<file path="src/rtl/info_mapper_pkg.sv">
// ---------------------------------------------------------------------------
// info_mapper_pkg
//   Shared helpers for the information mapper / demapper pair.
//   - cw_of(p) : width of a bit count in 0..p
//   - lw_of(p) : width of a buffer fill level in 0..2p-1
//   - popcount : number of set bits in a vector of up to MAX_P bits
// ---------------------------------------------------------------------------
package info_mapper_pkg;

    localparam int MAX_P = 256;

    function automatic int cw_of(input int p);
        return $clog2(p) + 1;
    endfunction

    function automatic int lw_of(input int p);
        return $clog2(p) + 2;
    endfunction

    function automatic int popcount(input logic [MAX_P-1:0] v);
        int n;
        n = 0;
        for (int i = 0; i < MAX_P; i++) begin
            n += int'(v[i]);
        end
        return n;
    endfunction

endpackage

</file>
<file path="src/rtl/info_demapper_bit_gather.sv">
// ---------------------------------------------------------------------------
// bit_gather (combinational)
//   Extracts in_data bits at positions where in_mask=1 and compacts them
//   LSB-first in index order.
//   Ports:
//     in_data     [P-1:0]  codeword slice
//     in_mask     [P-1:0]  1 = information position
//     packed_bits [P-1:0]  gathered bits, earliest at [0], upper bits 0
//     count       [CW-1:0] number of gathered bits (0..P)
// ---------------------------------------------------------------------------
module bit_gather
    import info_mapper_pkg::*;
#(
    parameter int P = 8,
    localparam int CW = cw_of(P)
) (
    input  logic [P-1:0]  in_data,
    input  logic [P-1:0]  in_mask,
    output logic [P-1:0]  packed_bits,
    output logic [CW-1:0] count
);

    // Running prefix count: the destination of bit i is the number of set
    // mask bits below i. CW wide so a full mask (count == P) still fits.
    logic [CW-1:0] pos;

    always_comb begin
        // NOTE: every combinational output gets a default before any
        // conditional assignment so no latch is inferred.
        packed_bits = '0;
        pos         = '0;
        for (int i = 0; i < P; i++) begin
            if (in_mask[i]) begin
                // pos <= i < P here, so the low bits index safely.
                packed_bits[pos[CW-2:0]] = in_data[i];
                pos = pos + 1'b1;
            end
        end
    end

    assign count = CW'(popcount(MAX_P'(in_mask)));

endmodule

</file>
<file path="src/rtl/info_demapper.sv">
// ---------------------------------------------------------------------------
// info_demapper
//   Inverse of the information mapper: gathers the masked bits of each input
//   beat and repacks them into dense P-bit output words. A packet ends with
//   in_last; its final word may be partial (zero padded) and carries out_last.
//   Ports:
//     clk, rst            clock, synchronous active-high reset
//     in_valid/in_ready   input handshake (in_ready combinationally follows
//                         out_ready when the buffer is full)
//     in_data, in_mask    codeword slice and information mask
//     in_last             beat is last of packet
//     out_valid/out_ready output handshake
//     out_data            packed info bits, earliest at [0], unused bits 0
//     out_count           valid bits in out_data (P except on final word)
//     out_last            word is last of packet
// ---------------------------------------------------------------------------
module info_demapper
    import info_mapper_pkg::*;
#(
    parameter int MAPPER_PARALLELISM = 8,
    localparam int CW = cw_of(MAPPER_PARALLELISM),
    localparam int LW = lw_of(MAPPER_PARALLELISM)
) (
    input  logic                          clk,
    input  logic                          rst,
    input  logic                          in_valid,
    output logic                          in_ready,
    input  logic [MAPPER_PARALLELISM-1:0] in_data,
    input  logic [MAPPER_PARALLELISM-1:0] in_mask,
    input  logic                          in_last,
    output logic                          out_valid,
    input  logic                          out_ready,
    output logic [MAPPER_PARALLELISM-1:0] out_data,
    output logic [CW-1:0]                 out_count,
    output logic                          out_last
);

    localparam int P = MAPPER_PARALLELISM;
    localparam logic [LW-1:0] P_LVL = LW'(P);

    logic [2*P-1:0] bit_buf;
    logic [LW-1:0]  lvl;
    logic           flush;

    logic [P-1:0]   gathered;
    logic [CW-1:0]  gathered_cnt;

    logic           full;
    logic           out_fire;
    logic           in_fire;
    logic [LW-1:0]  lvl_after_out;
    logic [2*P-1:0] buf_after_out;
    logic [2*P-1:0] insert_bits;

    bit_gather #(.P(P)) u_gather (
        .in_data     (in_data),
        .in_mask     (in_mask),
        .packed_bits (gathered),
        .count       (gathered_cnt)
    );

    // Outputs depend only on registered state.
    assign full      = (lvl >= P_LVL);
    assign out_valid = full || flush;
    assign out_count = full ? CW'(P) : lvl[CW-1:0];
    assign out_data  = bit_buf[P-1:0] & ~({P{1'b1}} << out_count);
    assign out_last  = flush && (lvl <= P_LVL);

    assign out_fire  = out_valid && out_ready;
    // Room exists if less than a word is buffered, or a word leaves this cycle.
    assign in_ready  = !rst && !flush && (!full || out_fire);
    assign in_fire   = in_valid && in_ready;

    // Drain first, then append the new bits at the post-drain level.
    assign lvl_after_out = out_fire ? (lvl - LW'(out_count)) : lvl;
    assign buf_after_out = out_fire ? (bit_buf >> P) : bit_buf;
    assign insert_bits   = {{P{1'b0}}, gathered} << lvl_after_out;

    always_ff @(posedge clk) begin
        // NOTE: the bit buffer is cleared on reset, not just the level:
        // insertion ORs new bits in, which relies on every bit above lvl
        // being zero.
        if (rst) begin
            bit_buf <= '0;
            lvl     <= '0;
            flush   <= 1'b0;
        end else begin
            // NOTE: sequential state uses non-blocking assignments so all
            // registers update from the same pre-edge values.
            bit_buf <= in_fire ? (buf_after_out | insert_bits) : buf_after_out;
            lvl     <= in_fire ? (lvl_after_out + LW'(gathered_cnt)) : lvl_after_out;
            // in_fire and flush are mutually exclusive, so order is immaterial.
            if (in_fire && in_last) begin
                flush <= 1'b1;
            end else if (out_fire && out_last) begin
                flush <= 1'b0;
            end
        end
    end

endmodule
</file>
<file path="config.mk">
export PLATFORM = asap7
export DESIGN_NAME = info_demapper
export DESIGN_NICKNAME = d
export VERILOG_FILES = /design/src/rtl/info_mapper_pkg.sv /design/src/rtl/info_demapper_bit_gather.sv /design/src/rtl/info_demapper.sv
export SDC_FILE = /design/constraint.sdc
export NUM_CORES = 1
export LEC_CHECK = 0
export ABC_AREA = 1
export BUFFER_PORTS_ARGS = -buffer_cell BUFx2_ASAP7_75t_R
export CAP_MARGIN = 10
export CORE_AREA = 0.5 0.5 10.3 10.5
export CORNER = TC
export CTS_CLUSTER_SIZE = 12
export DETAILED_ROUTE_END_ITERATION = 10
export DIE_AREA = 0 0 10.8 11
export GPL_ROUTABILITY_DRIVEN = 0
export PLACE_DENSITY = 0.65
export SLEW_MARGIN = 20
export SYNTH_ARGS = -nofsm -noshare
export SYNTH_HDL_FRONTEND = slang
export SYNTH_SLANG_ARGS = --single-unit
</file>
<file path="constraint.sdc">
# times in ps, capacitances in fF
create_clock -name clk -period 1360 [get_ports clk]
set_clock_uncertainty 15 [all_clocks]
set_input_delay 340 -clock clk [delete_from_list [all_inputs] [get_ports clk]]
set_output_delay 340 -clock clk [all_outputs]
set_load 1 [all_outputs]
</file>
==> run_results.csv, run 1 <==
group,metric,value,unit
outcome,status,"completed",
timing,period_share,64.6,%
route,ant_nets,0,
synthesis,synth_common_cells,"AOI21x1 (61), OAI21x1 (48), INVx1 (42)",
cells_and_area,diodes,0,
clock_network,cts_resized,0,
route,drt_iter0_markers,28,
route,via_count,3142,
placement,io_buffers,35,
synthesis,synth.distinct_cells,38,
timing,final-hold-violation-count,0,
global_routing,first_global_vias,3053,
route,routedWlPerCell,1.64,microns
floorplanning,die_w,10.8,microns
synthesis,yosysTopAreaCell,"AOI21x1",
route,wl_m3,429,microns
clock_network,clk_pin_slew,35,ps
global_routing,grt_usage,8.37,%
job,cap_violations,0,
route,wl,776,microns
route,wl_m4,37,microns
critical_path,cpMostUsedCell,"BUFx2",
power,cellLeakagePower,0.0371,uW
power,powerDensity,1580,nW/um^2
critical_path,cp.required,1005,ps
critical_path,cpPeakStageDelay,55,ps
route,drcViolationCount,0,
synthesis,synthArstFlopShare,0,%
route,wl_m2,301,microns
critical_path,critPathLaunchType,"primary input",
floorplanning,ioPinCount,36,
placement,dp_cells,470,
critical_path,crit_chain,"BUFx2 > INVx1 > OA211x2 > BUFx2",
cells_and_area,post_layout_nonfiller_instances,473,
min_path,holdPathStages,2,
critical_path,slowest_stage,"BUFx2",
synthesis,ys.flop_type,"DFFHQNx1",
clock_network,cts_max_path_buffers,2,
global_routing,grt_max_degree,19,
synthesis,syn_avg_cell_area,0.112,sq um
critical_path,crit_fanout,18,
timing,layout_min_cycle_time,879,ps
floorplanning,initial_utilization,44.8,%
floorplanning,dieArea,119,sq um
cells_and_area,fin_area,45.5,sq um
critical_path,arrival,524,ps
timing,final.setup.tns,0,ps
route,drt-vias-per-instance,6.64,
critical_path,crit_path_end_kind,"output pin",
timing,rsz0062_at_grt,"no",
clock_network,cts_tree,"built",
timing,final.setup.worst_slack,481,ps
floorplanning,rows,36,
cells_and_area,nets,429,
floorplanning,coreArea,94.5,sq um
timing,fmax,1.14,GHz
critical_path,rr_worst_depth,12,
timing,slew_viol_final,0,
synthesis,synth-seq-cells,22,
timing,worst_pin_slew,146,ps
global_routing,grt_pass1_wl,1330,microns
synthesis,synth_area_leaders,"AOI21x1 (17%), DFFHQNx1 (15%), OAI21x1 (13%)",
cells_and_area,drive_gt1_share,22.7,%
cells_and_area,area_growth,7.54,%
synthesis,syn_area,42.3,sq um
clock_network,cts_setup_buffers,0,
clock_network,clock_sinks,22,
synthesis,syn_nets,404,
min_path,min_path_type,"reg2reg",
clock_network,clock_latency,48,ps
placement,place_area,45.3,sq um
clock_network,cts_root_buf,"BUFx2",
placement,pre_cts_slack,485,ps
clock_network,htreeDepth,1,
synthesis,syn_inst,378,
floorplanning,die_h,11,microns
critical_path,path_class,"in2out",
clock_network,cts_inserted_buffers,3,
power,peakVddDrop,0.000566,V
global_routing,grt-ovfl-total,0,
timing,finalSetupViolations,0,
timing,max_slew_margin,54.5,%
clock_network,hold_buffers,0,
synthesis,ys_seq_area_share,15.2,%
synthesis,yosysWarnings,1,
synthesis,synth_most_common_cell,"AOI21x1",
synthesis,synth_top_cell_area_share,16.8,%
placement,hpwlAfterDp,669,microns
route,firstDrtPassIters,3,
routing by layer:
metal / GRT usage, % / part of all wire [%]
M7: 0 / 0
M6: 0 / 0
M5: 1.05 / 0.90
M4: 0.527 / 4.8
M3: 18.4 / 55
M2: 20.0 / 39
power breakdown:
| part | internal (uW) | switching, uW |
|---|---|---|
| Combinational | 14.9 | 26.9 |
| Sequential | 21.0 | 1.09 |
| Clock | 2.32 | 5.59 |
| Total | 38.2 | 33.6 |
per-stage QoR:
stage | hold WS [ps] | utilization [%] | total power (uW)
2_1_floorplan | 49.2 | - | 61.1
3_3_place_gp | 51.1 | 47.9 | 64.7
3_5_place_dp | 51.2 | 47.9 | 64.9
4_1_cts | 50.4 | 48.2 | 72.0
5_1_grt | 53.6 | 48.2 | 74.7
6_report | 50.3 | 48.2 | 71.8
logic make-up after synthesis:
kind of cell    after synthesis  share of synthesized area (%)
fa+ha+maj                     5                           2.41
xor+xnor                      7                           2.69
buf+inv                      61                           8.92
simple gates                126                           28.7
compound gates              157                           42.1
flops                        22                           15.2
critical path, delay by kind of cell:
kind                   cells  cell delay [ps]
buffers and inverters      3              121
AO/OA/AOI/OAI              1               55
cell usage in the layout, fill, tap and decap left out:
| cell | count |
|---|---|
| AO32x1 | 1 |
| OA21x2 | 11 |
| NAND3x2 | 1 |
| AOI22x1 | 3 |
| INVx4 | 1 |
| NAND3x1 | 6 |
| AO221x1 | 1 |
| AND2x2 | 18 |
| OA22x2 | 1 |
| NAND2x2 | 3 |
| NOR2x2 | 3 |
| XOR2x2 | 5 |
| OR4x1 | 2 |
| XNOR2x2 | 1 |
| BUFx2 | 38 |
| AOI21x1 | 61 |
| OA211x2 | 4 |
| AND2x4 | 1 |
| OAI21x1 | 48 |
| AO22x1 | 1 |
| NAND2x1 | 36 |
| AND4x1 | 2 |
| INVx2 | 3 |
| OR3x1 | 3 |
| XNOR2x1 | 1 |
| DFFHQNx1 | 22 |
| AO21x1 | 23 |
| NOR2x1 | 27 |
| AND3x1 | 22 |
| OR2x2 | 1 |
| AOI211x1 | 3 |
| AND5x1 | 1 |
| INVx1 | 42 |
| FAx1 | 5 |
layout make-up:
| cell class | instances | area [sq um] |
|---|---|---|
| inverter | 46 | 2.10 |
| timing repair buffer | 35 | 2.55 |
| clock buffer | 3 | 0.219 |
| tap | 72 | 2.10 |
| sequential | 22 | 6.42 |
| multi-input combinational | 295 | 32.1 |
| fill | 543 | 49.0 |
registers in the layout, summed over array words and instances, names as in the netlist:
signal,cells
bit_buf,16
lvl,5
flush,1
final timing paths:
kind,slack (ps),to,start
setup / recovery,481,in_ready,rst
hold reg to reg,50,bit_buf[15],bit_buf[15]
hold / removal,50,bit_buf[15],bit_buf[15]
setup reg to reg,784,lvl[3],lvl[4]
Power figures use the tool's default switching activity.
==> inputs of run 2 (changes only) <==
--- a/config.mk
+++ b/config.mk
@@ -5,16 +5,15 @@
 export SDC_FILE = /design/constraint.sdc
 export NUM_CORES = 1
 export LEC_CHECK = 0
-export ABC_AREA = 1
+export ABC_AREA = 0
 export BUFFER_PORTS_ARGS = -buffer_cell BUFx2_ASAP7_75t_R
 export CAP_MARGIN = 10
-export CORE_AREA = 0.5 0.5 10.3 10.5
+export CORE_AREA = 0.5 0.5 10.6 10.8
 export CORNER = TC
 export CTS_CLUSTER_SIZE = 12
 export DETAILED_ROUTE_END_ITERATION = 10
-export DIE_AREA = 0 0 10.8 11
+export DIE_AREA = 0 0 11.1 11.3
 export GPL_ROUTABILITY_DRIVEN = 0
-export PLACE_DENSITY = 0.65
 export SLEW_MARGIN = 20
 export SYNTH_ARGS = -nofsm -noshare
 export SYNTH_HDL_FRONTEND = slang
==> constraint.sdc (replaced) <==
# times in ps, capacitances in fF
create_clock -name clk -period 870 [get_ports clk]
set_clock_uncertainty 15 [all_clocks]
set_input_delay 217.5 -clock clk [delete_from_list [all_inputs] [get_ports clk]]
set_output_delay 217.5 -clock clk [all_outputs]
set_load 1 [all_outputs]
==> run 2 against run 1 <==
Effect of this change: hold slack got worse by 2.6 ps; clock power increased by 90%; setup slack got worse by 320 ps; sequential share of layout area decreased by 0.69 points; sequential power increased by 67%; utilization decreased by 1.7 points; via count increased by 12%; non-clock buffer count increased by 2; cell count increased by 1.9%; combinational power increased by 81%; die area increased by 5.6%; critical path type is now in2reg.
==> run_results.csv, run 2 <==
group,metric,value,unit
synthesis,syn_nets,421,
cells_and_area,drive_gt1_share,39.4,%
critical_path,crit_path_end_kind,"flop",
floorplanning,die_w,11.1,microns
power,finalPower,127,uW
route,drt_iter0_markers,97,
global_routing,grt_usage,8.70,%
clock_network,clock_sinks,22,
route,via_count,3516,
synthesis,synth_top_cell_area_share,14.3,%
route,ant_nets,0,
power,powerDensity,2660,nW/um^2
cells_and_area,regMostFlops,"bit_buf",
clock_network,cts_tree,"built",
critical_path,path_class,"in2reg",
cells_and_area,top_regs,"bit_buf: 16 flops, lvl: 5 flops, flush: 1 flops",
min_path,min_path_type,"reg2reg",
route,routedWlPerCell,1.85,microns
timing,worst_pin_slew,153,ps
floorplanning,coreArea,103,sq um
global_routing,grt_max_degree,27,
clock_network,cts_setup_buffers,0,
synthesis,yosysTopAreaCell,"DFFHQNx1",
synthesis,ys_seq_area_share,14.3,%
timing,final.setup.tns,0,ps
floorplanning,die_h,11.3,microns
timing,max_slew_margin,52.1,%
clock_network,hold_buffers,0,
cells_and_area,layout.area.seq,6.42,sq um
cells_and_area,diodes,0,
global_routing,grt-ovfl-total,0,
cells_and_area,nets,433,
placement,hpwlAfterDp,712,microns
timing,rsz0062_at_grt,"no",
synthesis,ys.flop_type,"DFFHQNx1",
route,wl,894,microns
route,firstDrtPassIters,4,
route,drt-vias-per-instance,7.29,
critical_path,critPathLaunchType,"primary input",
cells_and_area,fill_cells,586,
critical_path,arrival,732,ps
clock_network,cts_root_buf,"BUFx2",
timing,slew_viol_final,0,
cells_and_area,final_util,46.4,%
floorplanning,initial_utilization,43.5,%
clock_network,cts_inserted_buffers,3,
synthesis,synth.distinct_cells,37,
clock_network,htreeDepth,1,
timing,layout_min_cycle_time,710,ps
timing,finalSetupViolations,0,
synthesis,yosysWarnings,1,
cells_and_area,final_cell_mix,"AND2x2 (46), BUFx2 (38), INVx1 (34)",
floorplanning,rows,38,
global_routing,first_global_vias,3150,
timing,final-hold-violation-count,0,
clock_network,clock_latency,49,ps
synthesis,synth-seq-cells,22,
synthesis,syn_avg_cell_area,0.114,sq um
outcome,status,"completed",
global_routing,grt_pass1_wl,1450,microns
power,cellLeakagePower,0.0396,uW
timing,period_share,81.6,%
synthesis,syn_area,44.8,sq um
power,peakVddDrop,0.00101,V
synthesis,synth_common_cells,"AND2x2 (46), INVx1 (34), BUFx2 (29)",
floorplanning,ioPinCount,36,
clock_network,cts_resized,0,
synthesis,synth_most_common_cell,"AND2x2",
placement,io_buffers,35,
cells_and_area,layout_commonest_cell,"AND2x2",
critical_path,crit_fanout,20,
route,drcViolationCount,0,
cells_and_area,multi_input_area,34.7,sq um
synthesis,syn_inst,395,
timing,fmax,1.41,GHz
critical_path,cp.required,892,ps
clock_network,cts_max_path_buffers,2,
cells_and_area,largest_register_ff_count,16,
floorplanning,dieArea,125,sq um
synthesis,synthArstFlopShare,0,%
clock_network,clk_pin_slew,38,ps
job,cap_violations,0,
synthesis,synth_area_leaders,"DFFHQNx1 (14%), AND2x2 (9.0%), AO21x1 (4.9%)",
cells_and_area,area_growth,6.73,%
run 2: area by class of cell:
cell class	instances	share of cell area, %
timing repair buffer	37	5.70
clock buffer	4	0.701
tap	76	4.63
inverter	34	3.11
sequential	22	13.4
multi-input combinational	309	72.5
run 2: where the power goes:
group,total (uW),leakage (uW),switching [uW],internal (uW)
Sequential,36.8,0.00487,2.88,33.9
Clock,15.0,0.000341,9.32,5.66
Combinational,75.7,0.0344,40.0,35.6
run 2: per-stage QoR:
stage / instance area (sq um) / hold slack, ps / std cells / setup WS, ps
after floorplan: 44.8 / 46.2 / 395 / 162
after CTS: 47.9 / 48.0 / 482 / 156
after global routing: 47.9 / 50.6 / 482 / 139
after global placement: 47.5 / 47.6 / 478 / 110
final: 47.9 / 47.7 / 482 / 160
after detailed placement: 47.5 / 49.7 / 478 / 98.5
run 2: worst max-delay path: stages:
cell,delay [ps]
BUFx2,41
XOR2x2,62
XNOR2x2,45
FAx1,54
INVx1,19
FAx1,83
NAND2x1,37
FAx1,23
INVx1,22
FAx1,25
FAx1,53
NAND2x1,19
OA211x2,28
run 2: metal layers:
layer  track usage, %  up-vias  routed length (microns)
M6                  0        0                        0
M1                  -     1446                        -
M2               19.4     1929                      351
M7                  0        -                        0
M3               20.0      122                      492
M4              0.647       19                       39
M5               1.46        0                       11
run 2: cell families after synthesis:
family,after synthesis,synth area share (%)
buf+inv,64,8.36
compound gates,125,35.3
xor+xnor,19,6.89
fa+ha+maj,11,4.03
simple gates,154,31.1
flops,22,14.3
run 2: path summary, 6_finish.rpt:
| path | cells past startpoint | slack, ps | end | start |
|---|---|---|---|---|
| min reg2reg | 2 | 48 | bit_buf[15] | bit_buf[15] |
| max | 13 | 160 | lvl[3] | in_mask[0] |
| min | 2 | 48 | bit_buf[15] | bit_buf[15] |
| max reg2reg | 10 | 320 | lvl[3] | lvl[3] |
==> inputs of run 3 (changes only) <==
--- a/config.mk
+++ b/config.mk
@@ -14,6 +14,7 @@
 export DETAILED_ROUTE_END_ITERATION = 10
 export DIE_AREA = 0 0 11.1 11.3
 export GPL_ROUTABILITY_DRIVEN = 0
+export PLACE_DENSITY = 0.67
 export SLEW_MARGIN = 20
 export SYNTH_ARGS = -nofsm -noshare
 export SYNTH_HDL_FRONTEND = slang
==> constraint.sdc (replaced) <==
# times in ps, capacitances in fF
create_clock -name clk -period 590 [get_ports clk]
set_clock_uncertainty 15 [all_clocks]
set_input_delay 147.5 -clock clk [delete_from_list [all_inputs] [get_ports clk]]
set_output_delay 147.5 -clock clk [all_outputs]
set_load 1 [all_outputs]
==> run 3 against run 2 <==
Effect of this change: via count grew 5.4%; wire length grew 1.3%; design area grew 4.3%; critical endpoint unchanged; largest cell class unchanged; highest routed layer unchanged.
==> run_results.csv, run 3 (same netlist as run 2, synthesis figures left out) <==
group,metric,value,unit
route,firstDrtPassIters,4,
placement,pre_cts_slack,-47.7,ps
floorplanning,coreArea,103,sq um
floorplanning,rows,38,
floorplanning,die_w,11.1,microns
route,drcViolationCount,0,
clock_network,cts_setup_buffers,0,
timing,slew_viol_final,0,
clock_network,clock_sinks,22,
placement,hpwlAfterDp,731,microns
global_routing,first_global_vias,3320,
timing,finalSetupViolations,0,
critical_path,path_class,"in2reg",
min_path,min_path_type,"reg2reg",
cells_and_area,drive_gt1_share,42.8,%
clock_network,clk_pin_slew,41,ps
cells_and_area,final_cell_mix,"AND2x2 (46), BUFx2 (38), INVx1 (34)",
timing,whs,47.1,ps
critical_path,crit_fanout,3,
route,wl_m3,490,microns
route,wl_m2,344,microns
cells_and_area,diodes,0,
cells_and_area,multi_input_area,34.7,sq um
timing,fmax,1.75,GHz
clock_network,hold_buffers,0,
critical_path,cp.required,613,ps
route,via_count,3707,
cells_and_area,top_regs,"bit_buf: 16 flops, lvl: 5 flops, flush: 1 flops",
cells_and_area,layout_commonest_cell,"AND2x2",
route,wl_m4,58,microns
route,drt-vias-per-instance,7.33,
route,drt_iter0_markers,139,
global_routing,grt_max_degree,27,
clock_network,cts_max_path_buffers,2,
clock_network,cts_tree,"built",
floorplanning,dieArea,125,sq um
timing,layout_min_cycle_time,571,ps
clock_network,cts_resized,0,
job,cap_violations,0,
outcome,status,"completed",
cells_and_area,regMostFlops,"bit_buf",
cells_and_area,fill_cells,584,
timing,final.setup.tns,0,ps
power,peakVddDrop,0.00190,V
route,routedWlPerCell,1.79,microns
cells_and_area,nets,457,
floorplanning,initial_utilization,43.5,%
cells_and_area,area_growth,11.3,%
route,ant_nets,0,
clock_network,clock_latency,49,ps
cells_and_area,largest_register_ff_count,16,
timing,final-hold-violation-count,0,
timing,worst_pin_slew,83.9,ps
power,powerDensity,3880,nW/um^2
timing,period_share,96.7,%
global_routing,grt_usage,8.83,%
clock_network,cts_inserted_buffers,3,
floorplanning,ioPinCount,36,
timing,final.setup.worst_slack,19.4,ps
route,wl,906,microns
critical_path,critPathLaunchType,"primary input",
floorplanning,die_h,11.3,microns
critical_path,crit_path_end_kind,"flop",
critical_path,arrival,593,ps
placement,io_buffers,35,
timing,max_slew_margin,73.8,%
clock_network,htreeDepth,1,
cells_and_area,layout.area.seq,6.42,sq um
timing,rsz0062_at_grt,"no",
clock_network,cts_root_buf,"BUFx2",
power,cellLeakagePower,0.0423,uW
global_routing,grt_pass1_wl,1490,microns
global_routing,grt-ovfl-total,0,
-- run 3: changes by cell type in the layout (fill, tap and decap cells not counted) --
cell / change
BUFx3: +24
INVx3: +1
BUFx4f: -1
-- run 3: path summary, 6_finish.rpt --
path | start | endpoint | slack [ps] | cells after the start
worst max-delay path | in_mask[2] | lvl[3] | 19 | 14
worst max register to register | lvl[3] | lvl[3] | 113 | 9
worst min register to register | bit_buf[15] | bit_buf[15] | 47 | 2
worst min-delay path | bit_buf[15] | bit_buf[15] | 47 | 2
-- run 3: area by class of cell --
cell class / count / area share (%)
Tap cell: 76 / 4.44
Multi-Input combinational cell: 309 / 69.5
Sequential cell: 22 / 12.9
Inverter: 34 / 2.98
Timing Repair Buffer: 61 / 9.67
Clock inverter: 1 / 0.146
Clock buffer: 3 / 0.438
-- run 3: per-stage QoR --
| stage | std cells | utilization (%) | total power [uW] | cell area, sq um |
|---|---|---|---|---|
| 2_1_floorplan | 395 | - | 157 | 45.1 |
| 3_3_place_gp | 502 | 48.1 | 174 | 49.6 |
| 3_5_place_dp | 502 | 48.1 | 175 | 49.6 |
| 4_1_cts | 506 | 48.4 | 194 | 49.9 |
| 5_1_grt | 506 | 48.4 | 201 | 49.9 |
| 6_report | 506 | 48.4 | 194 | 49.9 |
-- run 3: layer usage --
layer  part of all wire, %  global-route usage, %
M7                       0                      0
M6                       0                      0
M5                     1.3                   1.26
M4                     6.4                   1.16
M3                      54                   19.9
M2                      38                   19.9
-- run 3: worst max-delay path, cell delays in order --
cell and delay [ps]:
BUFx2 17, XOR2x2 36, XNOR2x2 39, FAx1 55, INVx1 19, FAx1 25, XOR2x2 42, XNOR2x2 36
FAx1 20, INVx1 20, FAx1 34, FAx1 57, NAND2x1 16, OA211x2 28
-- run 3: power by group --
group,internal (uW),leakage (uW),switching (uW),total (uW)
clock,6.01,0.000281,14.1,20.1
sequential,50.0,0.00487,4.34,54.3
combinational,58.8,0.0372,60.5,119
